==> config.mk <==
export PLATFORM = ihp-sg13g2
export DESIGN_NAME = load_axi_rd_master
export DESIGN_NICKNAME = d
export VERILOG_FILES = /design/src/rtl/lsu_axi_pkg.sv /design/src/rtl/rd_beat_fifo.sv /design/src/rtl/load_axi_rd_master.sv
export SDC_FILE = /design/constraint.sdc
export NUM_CORES = 1
export LEC_CHECK = 0
export ABC_AREA = 1
export BUFFER_PORTS_ARGS = -buffer_cell sg13g2_buf_2
export CAP_MARGIN = 20
export CORE_UTILIZATION = 57
export DETAILED_ROUTE_END_ITERATION = 7
export PLACE_DENSITY = 0.88
export SYNTH_ARGS = -nofsm -noshare
export SYNTH_HDL_FRONTEND = slang
export SYNTH_SLANG_ARGS = --single-unit
==> constraint.sdc <==
create_clock -name clk -period 1.6 [get_ports clk]
set_input_delay 0 -clock clk [delete_from_list [all_inputs] [get_ports clk]]
set_output_delay 0 -clock clk [all_outputs]
set_load 0.02 [all_outputs]
==> src/rtl/lsu_axi_pkg.sv <==
// lsu_axi_pkg: shared AXI encodings, read-master FSM states and the buffered R-beat layout.
package lsu_axi_pkg;
    localparam logic [1:0] AXI_RESP_OKAY   = 2'b00;
    localparam logic [1:0] AXI_RESP_EXOKAY = 2'b01;
    localparam logic [1:0] AXI_RESP_SLVERR = 2'b10;
    localparam logic [1:0] AXI_RESP_DECERR = 2'b11;
    localparam logic [1:0] AXI_BURST_FIXED = 2'b00;
    localparam logic [1:0] AXI_BURST_INCR  = 2'b01;
    localparam int BEAT_W = 8 + 32 + 2 + 1;
    typedef enum logic [2:0] {RD_IDLE, RD_AR, RD_RD, RD_DROP, RD_DRAIN} rd_state_t;
    typedef struct packed {
        logic [7:0]  id;
        logic [31:0] data;
        logic [1:0]  resp;
        logic        last;
    } rd_beat_t;
endpackage

==> src/rtl/rd_beat_fifo.sv <==
// rd_beat_fifo: synchronous FIFO with registered count; pushes are refused while full.
module rd_beat_fifo #(
    parameter int W     = 43,
    parameter int DEPTH = 4
) (
    input  logic                     clk,
    input  logic                     rst_n,
    input  logic                     push,
    input  logic                     pop,
    input  logic [W-1:0]             din,
    output logic [W-1:0]             dout,
    output logic                     full,
    output logic                     empty,
    output logic [$clog2(DEPTH):0]   count
);
    localparam int AW = $clog2(DEPTH);
    logic [W-1:0]  mem [DEPTH];
    logic [AW-1:0] wr_ptr, rd_ptr;
    logic          do_push, do_pop;
    assign full    = count == (AW+1)'(DEPTH);
    assign empty   = count == '0;
    assign do_push = push && !full;
    assign do_pop  = pop && !empty;
    assign dout    = mem[rd_ptr];
    always_ff @(posedge clk or negedge rst_n) begin
        if (!rst_n) begin
            wr_ptr <= '0;
            rd_ptr <= '0;
            count  <= '0;
            for (int i = 0; i < DEPTH; i++) mem[i] <= '0;
        end else begin
            if (do_push) begin
                mem[wr_ptr] <= din;
                wr_ptr      <= wr_ptr + 1'b1;
            end
            if (do_pop) rd_ptr <= rd_ptr + 1'b1;
            count <= count + (AW+1)'(do_push) - (AW+1)'(do_pop);
        end
    end
endmodule

==> src/rtl/load_axi_rd_master.sv <==
// load_axi_rd_master: single-outstanding AXI4 read master feeding R beats to the load buffer.
// Optional watchdog enabled by LOAD_AXI_RD_TIMEOUT_EN.
module load_axi_rd_master #(
    parameter int FIFO_DEPTH  = 4,
    parameter int TIMEOUT_CYC = 1024
) (
    input  logic        clk,
    input  logic        rst_n,
    input  logic [7:0]  load_axi_arid,
    input  logic [11:0] load_axi_arraddr,
    input  logic [7:0]  load_axi_arlen,
    input  logic [2:0]  load_axi_arsize,
    input  logic [1:0]  load_axi_arburst,
    input  logic        load_axi_arvld,
    input  logic        load_axi_rrdy,
    output logic        ctrl_dram_arrdy,
    output logic [7:0]  ctrl_sram_rid,
    output logic [31:0] ctrl_sram_rdata,
    output logic [1:0]  ctrl_sram_rresp,
    output logic        ctrl_sram_rlast,
    output logic        ctrl_sram_rvld,
    output logic [7:0]  m_axi_arid,
    output logic [11:0] m_axi_araddr,
    output logic [7:0]  m_axi_arlen,
    output logic [2:0]  m_axi_arsize,
    output logic [1:0]  m_axi_arburst,
    output logic        m_axi_arvalid,
    input  logic        m_axi_arready,
    input  logic [7:0]  m_axi_rid,
    input  logic [31:0] m_axi_rdata,
    input  logic [1:0]  m_axi_rresp,
    input  logic        m_axi_rlast,
    input  logic        m_axi_rvalid,
    output logic        m_axi_rready,
    output logic        rd_busy
);
    import lsu_axi_pkg::*;
    localparam int CW = $clog2(FIFO_DEPTH) + 1;
    rd_state_t      state, state_nxt;
    logic [7:0]     id_q, len_q, beat_cnt;
    logic [11:0]    addr_q;
    logic [2:0]     size_q;
    logic [1:0]     burst_q;
    logic           push, pop, full, empty, ar_hs, r_hs, fire;
    logic [CW-1:0]  count;
    rd_beat_t       din, head;

    rd_beat_fifo #(.W(BEAT_W), .DEPTH(FIFO_DEPTH)) u_fifo (
        .clk(clk), .rst_n(rst_n), .push(push), .pop(pop), .din(din),
        .dout(head), .full(full), .empty(empty), .count(count)
    );

    assign {ctrl_sram_rid, ctrl_sram_rdata, ctrl_sram_rresp, ctrl_sram_rlast} = head;
    assign ctrl_sram_rvld = !empty;
    assign pop            = ctrl_sram_rvld && load_axi_rrdy;
    assign rd_busy        = state != RD_IDLE;
    assign ar_hs          = m_axi_arvalid && m_axi_arready;
    assign r_hs           = m_axi_rvalid && m_axi_rready;
    assign {m_axi_arid, m_axi_araddr, m_axi_arlen, m_axi_arsize, m_axi_arburst} =
           {id_q, addr_q, len_q, size_q, burst_q};

`ifdef LOAD_AXI_RD_TIMEOUT_EN
    logic [15:0] wd;
    // A beat arriving in the firing cycle counts as progress, so it wins over the timeout.
    assign fire = (state == RD_AR || (state == RD_RD && !m_axi_rvalid)) &&
                  wd >= 16'(TIMEOUT_CYC) && !full;
    always_ff @(posedge clk or negedge rst_n) begin
        if (!rst_n) wd <= '0;
        else if (!(state == RD_AR || state == RD_RD) || ar_hs || r_hs || fire) wd <= '0;
        else if (wd != 16'hffff) wd <= wd + 1'b1;
    end
`else
    assign fire = 1'b0;
`endif

    always_ff @(posedge clk or negedge rst_n) begin
        if (!rst_n) state <= RD_IDLE;
        else        state <= state_nxt;
    end

    always_comb begin
        state_nxt       = state;
        ctrl_dram_arrdy = 1'b0;
        m_axi_arvalid   = 1'b0;
        m_axi_rready    = 1'b0;
        push            = 1'b0;
        din = {m_axi_rid, m_axi_rdata, (m_axi_rid != id_q) ? AXI_RESP_SLVERR : m_axi_rresp, m_axi_rlast};
        case (state)
            RD_IDLE: begin
                ctrl_dram_arrdy = 1'b1;
                if (load_axi_arvld) state_nxt = RD_AR;
            end
            RD_AR: begin
                m_axi_arvalid = !fire;
                if (m_axi_arready && !fire) state_nxt = RD_RD;
            end
            RD_RD: begin
                m_axi_rready = !full;
                if (m_axi_rvalid && !full) begin
                    push = 1'b1;
                    // Early or missing rlast both terminate the burst with an error beat.
                    if (beat_cnt == len_q && m_axi_rlast) state_nxt = RD_DRAIN;
                    else if (beat_cnt == len_q || m_axi_rlast) begin
                        din.resp  = AXI_RESP_SLVERR;
                        din.last  = 1'b1;
                        state_nxt = m_axi_rlast ? RD_DRAIN : RD_DROP;
                    end
                end
            end
            RD_DROP: begin
                m_axi_rready = 1'b1;
                if (m_axi_rvalid && m_axi_rlast) state_nxt = RD_DRAIN;
            end
            RD_DRAIN: if (empty || (count == CW'(1) && pop)) state_nxt = RD_IDLE;
            default: state_nxt = RD_IDLE;
        endcase
        if (fire) begin
            push      = 1'b1;
            din       = {id_q, 32'h0, AXI_RESP_DECERR, 1'b1};
            state_nxt = RD_DRAIN;
        end
    end

    always_ff @(posedge clk or negedge rst_n) begin
        if (!rst_n) begin
            id_q     <= '0;
            addr_q   <= '0;
            len_q    <= '0;
            size_q   <= '0;
            burst_q  <= '0;
            beat_cnt <= '0;
        end else begin
            if (state == RD_IDLE && load_axi_arvld) begin
                id_q    <= load_axi_arid;
                addr_q  <= load_axi_arraddr;
                len_q   <= load_axi_arlen;
                size_q  <= load_axi_arsize;
                burst_q <= (load_axi_arburst == AXI_BURST_FIXED) ? AXI_BURST_INCR : load_axi_arburst;
            end
            if (state == RD_AR && ar_hs) beat_cnt <= '0;
            else if (state == RD_RD && r_hs) beat_cnt <= beat_cnt + 1'b1;
        end
    end
endmodule

==> results_dict.tcl, run 1 <==
set metrics [dict create \
    required_ns 1.78 \
    slew_viol_final 0 \
    portBuffers 162 \
    die_h_um 215 \
    synth_area_sq_um 18500 \
    fill_cells 1277 \
    min_path_type "input pin to flop" \
    power_density_nw_per_um2 990 \
    yosys-top-cells-count "223 x dfrbpq_1, 207 x nand2_1, 177 x a21oi_1" \
    timing.hold.ws_ns 0.0369 \
    core_area_sq_um 31900 \
    hold_end "u_fifo.mem[45]" \
    drt_iter0_markers 512 \
    endpoint_kind "flop" \
    drc_errors 0 \
    vias 8930 \
    grt_pass1_vias 8999 \
    top_layer "Metal5" \
    timing.final.crit_share 0.955 \
    fp-row-count 47 \
    multi_input_area_sq_um 6420 \
    grt_max_degree 9 \
    finalWirelength_um 39200 \
    clk_root_buffer_cell "buf_8" \
    start_kind "flop" \
    syn_avg_cell_area_sq_um 17.2 \
    dieArea_sq_um 46300 \
    synth-seq-area-share 0.591 \
    maxCapViolCount 0 \
    final_core_util 0.727 \
    clkTransAtPathRegs_ns 0.03 \
    dp.cells 1327 \
    synth_top_cell_area_share 0.591 \
    ys_ff_latch 223 \
    wl_per_cell_um 27.3 \
    regArea_sq_um 10900 \
    metal4_wirelength_um 1810 \
    power.leakage_nw 748 \
    antenna_found_initial 0 \
    synthDistinctLibCells 27 \
    nNetsFinal 1522 \
    startpoint "state[2]" \
    rsz0062_at_grt "true" \
    hold_violations 0 \
    numCtsBuffers 33 \
    syn_inst 1075 \
    start_util 0.580 \
    r2r_end "m_axi_arburst[0]" \
    synth.net_count 1157 \
    critPathArrivalTime_ns 1.70 \
    setup_violations 0 \
    finalCriticalPeriod_ns 1.53 \
    ys.flop_type "dfrbpq_1" \
    yosysMostFrequentCell "dfrbpq_1" \
    die_w_um 215 \
    status "finished, final reports clean" \
    stdcell_count 1439 \
    yosys-top-cells-area "dfrbpq_1 59%, a21oi_1 8.7%, nand2_1 8.1%" \
    cts_tree "built" \
    ioPinCount 163 \
    yosys_warnings 1 \
    wl_metal2_um 20300 \
    peakVddDrop_uv 18900 \
    ant_nets 0 \
    post-cts-setup-buffers 0 \
    path_class "flop to flop" \
    via_per_inst 6.21 \
    hpwl_um 28100 \
    min_from "m_axi_rresp[1]" \
    grt_pass1_wl_um 60500 \
    rrSetupSlack_ns 0.07 \
    htree_levels 2 \
    cp_max_fo 8 \
    diodes 0 \
    gp_congestion 0.599 \
    fmax_mhz 655 \
    overflow 0 \
    timing.rr.start "state[2]" \
    area_growth_pct 25.3 \
    skew_ns 0.00741 \
    wl_metal3_um 17100 \
    clk_latency_ns 0.30 \
    reg2reg_depth 9 \
    whs_path_depth 5 \
    clkSinkCount 223 \
    drive_above_1_share 0.159 \
    track_usage 0.110 \
    maxSlewHeadroom 0.879 \
    tapcell.inserted 0 \
    synth_top_area_cell "dfrbpq_1" \
    worst_slew_pin_slew_ns 0.303 \
    cts_max_path_buffers 3 \
    first_pass_iters 4 \
    drv_fanout 0 \
]
-- layout make-up --
cell class / count / share of cell area
multi-input combinational: 711 / 0.277
sequential: 223 / 0.471
inverter: 69 / 0.0168
clock buffer: 33 / 0.0599
clock inverter: 1 / 0.000235
timing repair buffer: 402 / 0.175
-- through the flow --
step	setup TNS (ns)	cell area (sq um)	setup slack [ns]	power (mW)
6_report	0	23200	0.0723	22.9
5_1_grt	-0.0326	23200	-0.0326	24.0
4_1_cts	0	23200	0.0260	22.9
3_5_place_dp	0	20500	0.160	18.4
3_3_place_gp	0	20500	0.258	18.1
2_1_floorplan	0	18500	0.367	15.8
-- what timing repair did --
item	4_1_cts	5_1_grt
endpoints found under the hold margin	201	0
hold buffers	78	0
setup endpoints to repair	0	16
gates resized for setup	0	6
-- placed cells by master, fill, tap and decap left out --
master	Yosys	layout
dfrbpq_1	223	223
nand2_1	207	206
a21oi_1	177	177
buf_2	14	174
buf_1	32	142
nor2_1	101	101
o21ai_1	92	92
dlygate4sd3_1	0	78
inv_1	66	65
a22oi_1	43	43
mux2_1	31	31
buf_16	0	28
xnor2_1	15	15
nor3_1	12	12
buf_8	4	10
xor2_1	7	7
nand3_1	6	6
inv_2	2	4
nand2_2	3	4
nand4_1	4	4
nor3_2	3	3
and2_1	3	3
buf_4	22	3
nand2b_1	2	2
nor2b_2	2	2
inv_4	1	1
nor4_1	1	1
and3_1	1	1
nor2b_1	1	1
-- how the worst max path moves through the flow --
stage / end / slack [ns] / cells after the start
floorplan: m_axi_arid[5] / 0.37 / 7
global placement: u_fifo.mem[50] / 0.26 / 9
detailed placement: u_fifo.mem[50] / 0.16 / 9
CTS: ctrl_sram_rdata[5] / 0.03 / 6
global route: m_axi_arburst[0] / -0.03 / 9
finish: m_axi_arburst[0] / 0.07 / 9
-- cell families after synthesis --
group / after synthesis / share of synthesized area
flops: 223 / 0.591
mux: 31 / 0.0304
buf+inv: 141 / 0.0626
compound gates: 312 / 0.157
simple gates: 346 / 0.142
xor+xnor: 22 / 0.0173
-- power by group --
part	internal, mW	total (mW)	switching (mW)
sequential	11.0	12.1	1.02
clock	2.76	4.31	1.55
combinational	2.66	6.57	3.91
total	16.5	22.9	6.48
-- layer usage --
metal	GRT usage	up-vias
Metal5	0	-
Metal1	-	4495
Metal2	0.278	4117
Metal4	0.00333	6
Metal3	0.170	312
-- worst max-delay path, cell delays in order, from the launching register on --
cell and delay (ns):
dfrbpq_1 0.22, nor2_1 0.14, nand2_1 0.16, inv_1 0.11, nand2_2 0.15, inv_1 0.08
nand2_1 0.08, nor2_1 0.06, dlygate4sd3_1 0.38, a21oi_1 0.04
-- flip-flops by register name, indices dropped and copies added (netlist names) --
| name | cells |
|---|---|
| m_axi_arsize | 3 |
| u_fifo.count | 3 |
| u_fifo.wr_ptr | 2 |
| m_axi_arburst | 2 |
| beat_cnt | 8 |
| u_fifo.rd_ptr | 2 |
| m_axi_arlen | 8 |
| u_fifo.mem | 172 |
| m_axi_araddr | 12 |
| m_axi_arid | 8 |
| state | 3 |
Note: power is estimated with default switching activity, not from simulation.
==> run 2: changes to the inputs <==
Settings changed: CORE_UTILIZATION 57 to 61, PLACE_DENSITY 0.88 to 0.93.
Clock period 1.6 ns to 1.9 ns, I/O delays scaled along.
==> run 2 against run 1 <==
Effect of this change: largest power group unchanged; register-to-register slack better by 0.21 ns; core utilization is 4.9 points higher; cell area is 1.1% lower; worst hold slack better by 0.012 ns; first-iteration DRC count is 31% higher.
==> results_dict.tcl, run 2 (synthesized netlist as in run 1, its figures left out) <==
set metrics [dict create \
    setup_violations 0 \
    p_sw_mw 5.61 \
    power.leakage_nw 621 \
    via_per_inst 6.51 \
    worstPathCellList "buf_1, buf_1, buf_1, buf_1, a21oi_1, a22oi_1, buf_2" \
    power_frac_comb 0.289 \
    core_area_sq_um 29600 \
    fp-row-count 45 \
    min_path_type "input pin to flop" \
    hold_buffers 78 \
    start_util 0.626 \
    nNetsFinal 1500 \
    cts_tree "built" \
    status "finished, final reports clean" \
    ioPinCount 163 \
    largest_register_ffs 172 \
    endpoint_kind "primary output" \
    first_pass_iters 4 \
    grt_max_degree 9 \
    swShare 0.289 \
    antenna_found_initial 0 \
    portBuffers 162 \
    regMostFlops "u_fifo.mem" \
    mostFrequentLayoutCell "dfrbpq_1" \
    final_cell_mix "223 x dfrbpq_1, 207 x nand2_1, 177 x a21oi_1" \
    die_h_um 209 \
    drv_fanout 0 \
    cts_max_path_buffers 3 \
    fill_cells 1079 \
    wl_per_cell_um 29.3 \
    clk_latency_ns 0.30 \
    finalCriticalPeriod_ns 1.63 \
    crit_slowest_cell "dfrbpq_1" \
    cp_max_fo 8 \
    drc_errors 0 \
    area_growth_pct 23.9 \
    diodes 0 \
    maxCapViolCount 0 \
    gp_congestion 0.582 \
    seqPwrFrac 0.524 \
    grt_pass1_wl_um 64600 \
    setup_slack_ns 0.272 \
    power_density_nw_per_um2 848 \
    worst_slew_pin_slew_ns 0.392 \
    p_int_mw 13.8 \
    critPathArrivalTime_ns 1.63 \
    required_ns 1.90 \
    maxSlewHeadroom 0.844 \
    path_class "flop to primary output" \
    die_w_um 209 \
    clock_power_share 0.187 \
    timing.critical_path.mode_cell "buf_1" \
    slew_viol_final 0 \
    multi_input_area_sq_um 6420 \
    overflow 0 \
    fmax_mhz 614 \
    finalWirelength_um 41600 \
    vias 9231 \
    clkTransAtPathRegs_ns 0.03 \
    track_usage 0.123 \
    dieArea_sq_um 43700 \
    clkSinkCount 223 \
    peakVddDrop_uv 10200 \
    drt_iter0_markers 672 \
    place_ws_ns 0.322 \
    start_kind "flop" \
    hpwl_um 27900 \
    skew_ns 0.00689 \
    tapcell.inserted 0 \
    regArea_sq_um 10900 \
    grt_pass1_vias 9167 \
    post-cts-setup-buffers 0 \
    setup_tns_ns 0 \
    ctsResizeCount 0 \
    ant_nets 0 \
    max_stage_delay_ns 0.23 \
    timing.final.crit_share 0.857 \
    hold_violations 0 \
    clk_root_buffer_cell "buf_8" \
    numCtsBuffers 33 \
    rsz0062_at_grt "false" \
    htree_levels 2 \
    drive_above_1_share 0.154 \
]
==> run 2: cell types whose count changed in the layout (fill, tap and decap cells not counted), moves of 2 or more <==
cell	previous run	this run
buf_1	142	128
inv_2	4	2
buf_2	174	172
buf_8	10	5
inv_1	65	67
==> run 2: worst paths after layout <==
check | startpoint | to | slack (ns) | depth (start not counted)
max in group asynchronous | rst_n | u_fifo.mem[91] | 0.82 | 5
worst min-delay path | m_axi_rresp[1] | u_fifo.mem[131] | 0.05 | 5
worst max register to register | state[1] | u_fifo.mem[55] | 0.28 | 9
worst max-delay path | u_fifo.rd_ptr[0] | ctrl_sram_rdata[1] | 0.27 | 7
min in group asynchronous | rst_n | u_fifo.mem[62] | 0.35 | 2
worst min register to register | u_fifo.mem[101] | u_fifo.mem[101] | 0.29 | 2
==> run 2: power groups by stage <==
stage	Combinational [mW]	Sequential, mW	Clock (mW)
floorplan	3.24	10.1	0
global placement	5.11	10.1	0
detailed placement	5.33	10.2	0
CTS	5.48	10.1	3.60
global route	6.17	10.3	3.78
finish	5.62	10.2	3.63
==> run 2: through the flow <==
step | util | total power [mW] | hold WS, ns | std cells | instance area (sq um)
floorplan | - | 13.3 | 0.0970 | 1075 | 18500
global route | 0.775 | 20.3 | 0.0806 | 1417 | 22900
CTS | 0.775 | 19.2 | 0.0318 | 1417 | 22900
global placement | 0.685 | 15.2 | 0.178 | 1305 | 20200
finish | 0.775 | 19.4 | 0.0486 | 1417 | 22900
detailed placement | 0.685 | 15.5 | 0.194 | 1305 | 20200
==> run 2: metal layers <==
metal,wire length (um),part of all wire,vias up,track usage
Metal1,-,-,4457,-
Metal2,21600,0.52,4365,0.320
Metal3,17500,0.42,409,0.182
Metal4,2390,0.058,0,0.00743
Metal5,0,0,-,0
==> run 2: layout make-up <==
cell class	instances	share of cell area
timing repair buffer	380	0.166
inverter	69	0.0168
clock buffer	33	0.0606
clock inverter	1	0.000238
sequential	223	0.477
multi-input combinational	711	0.280
==> run 2: worst max-delay path: cells and delay by family (launching register included) <==
| family | cells | cell delay [ns] |
|---|---|---|
| AO/OA/AOI/OAI | 2 | 0.21 |
| buffers and inverters | 5 | 0.89 |
| flip-flops | 1 | 0.23 |
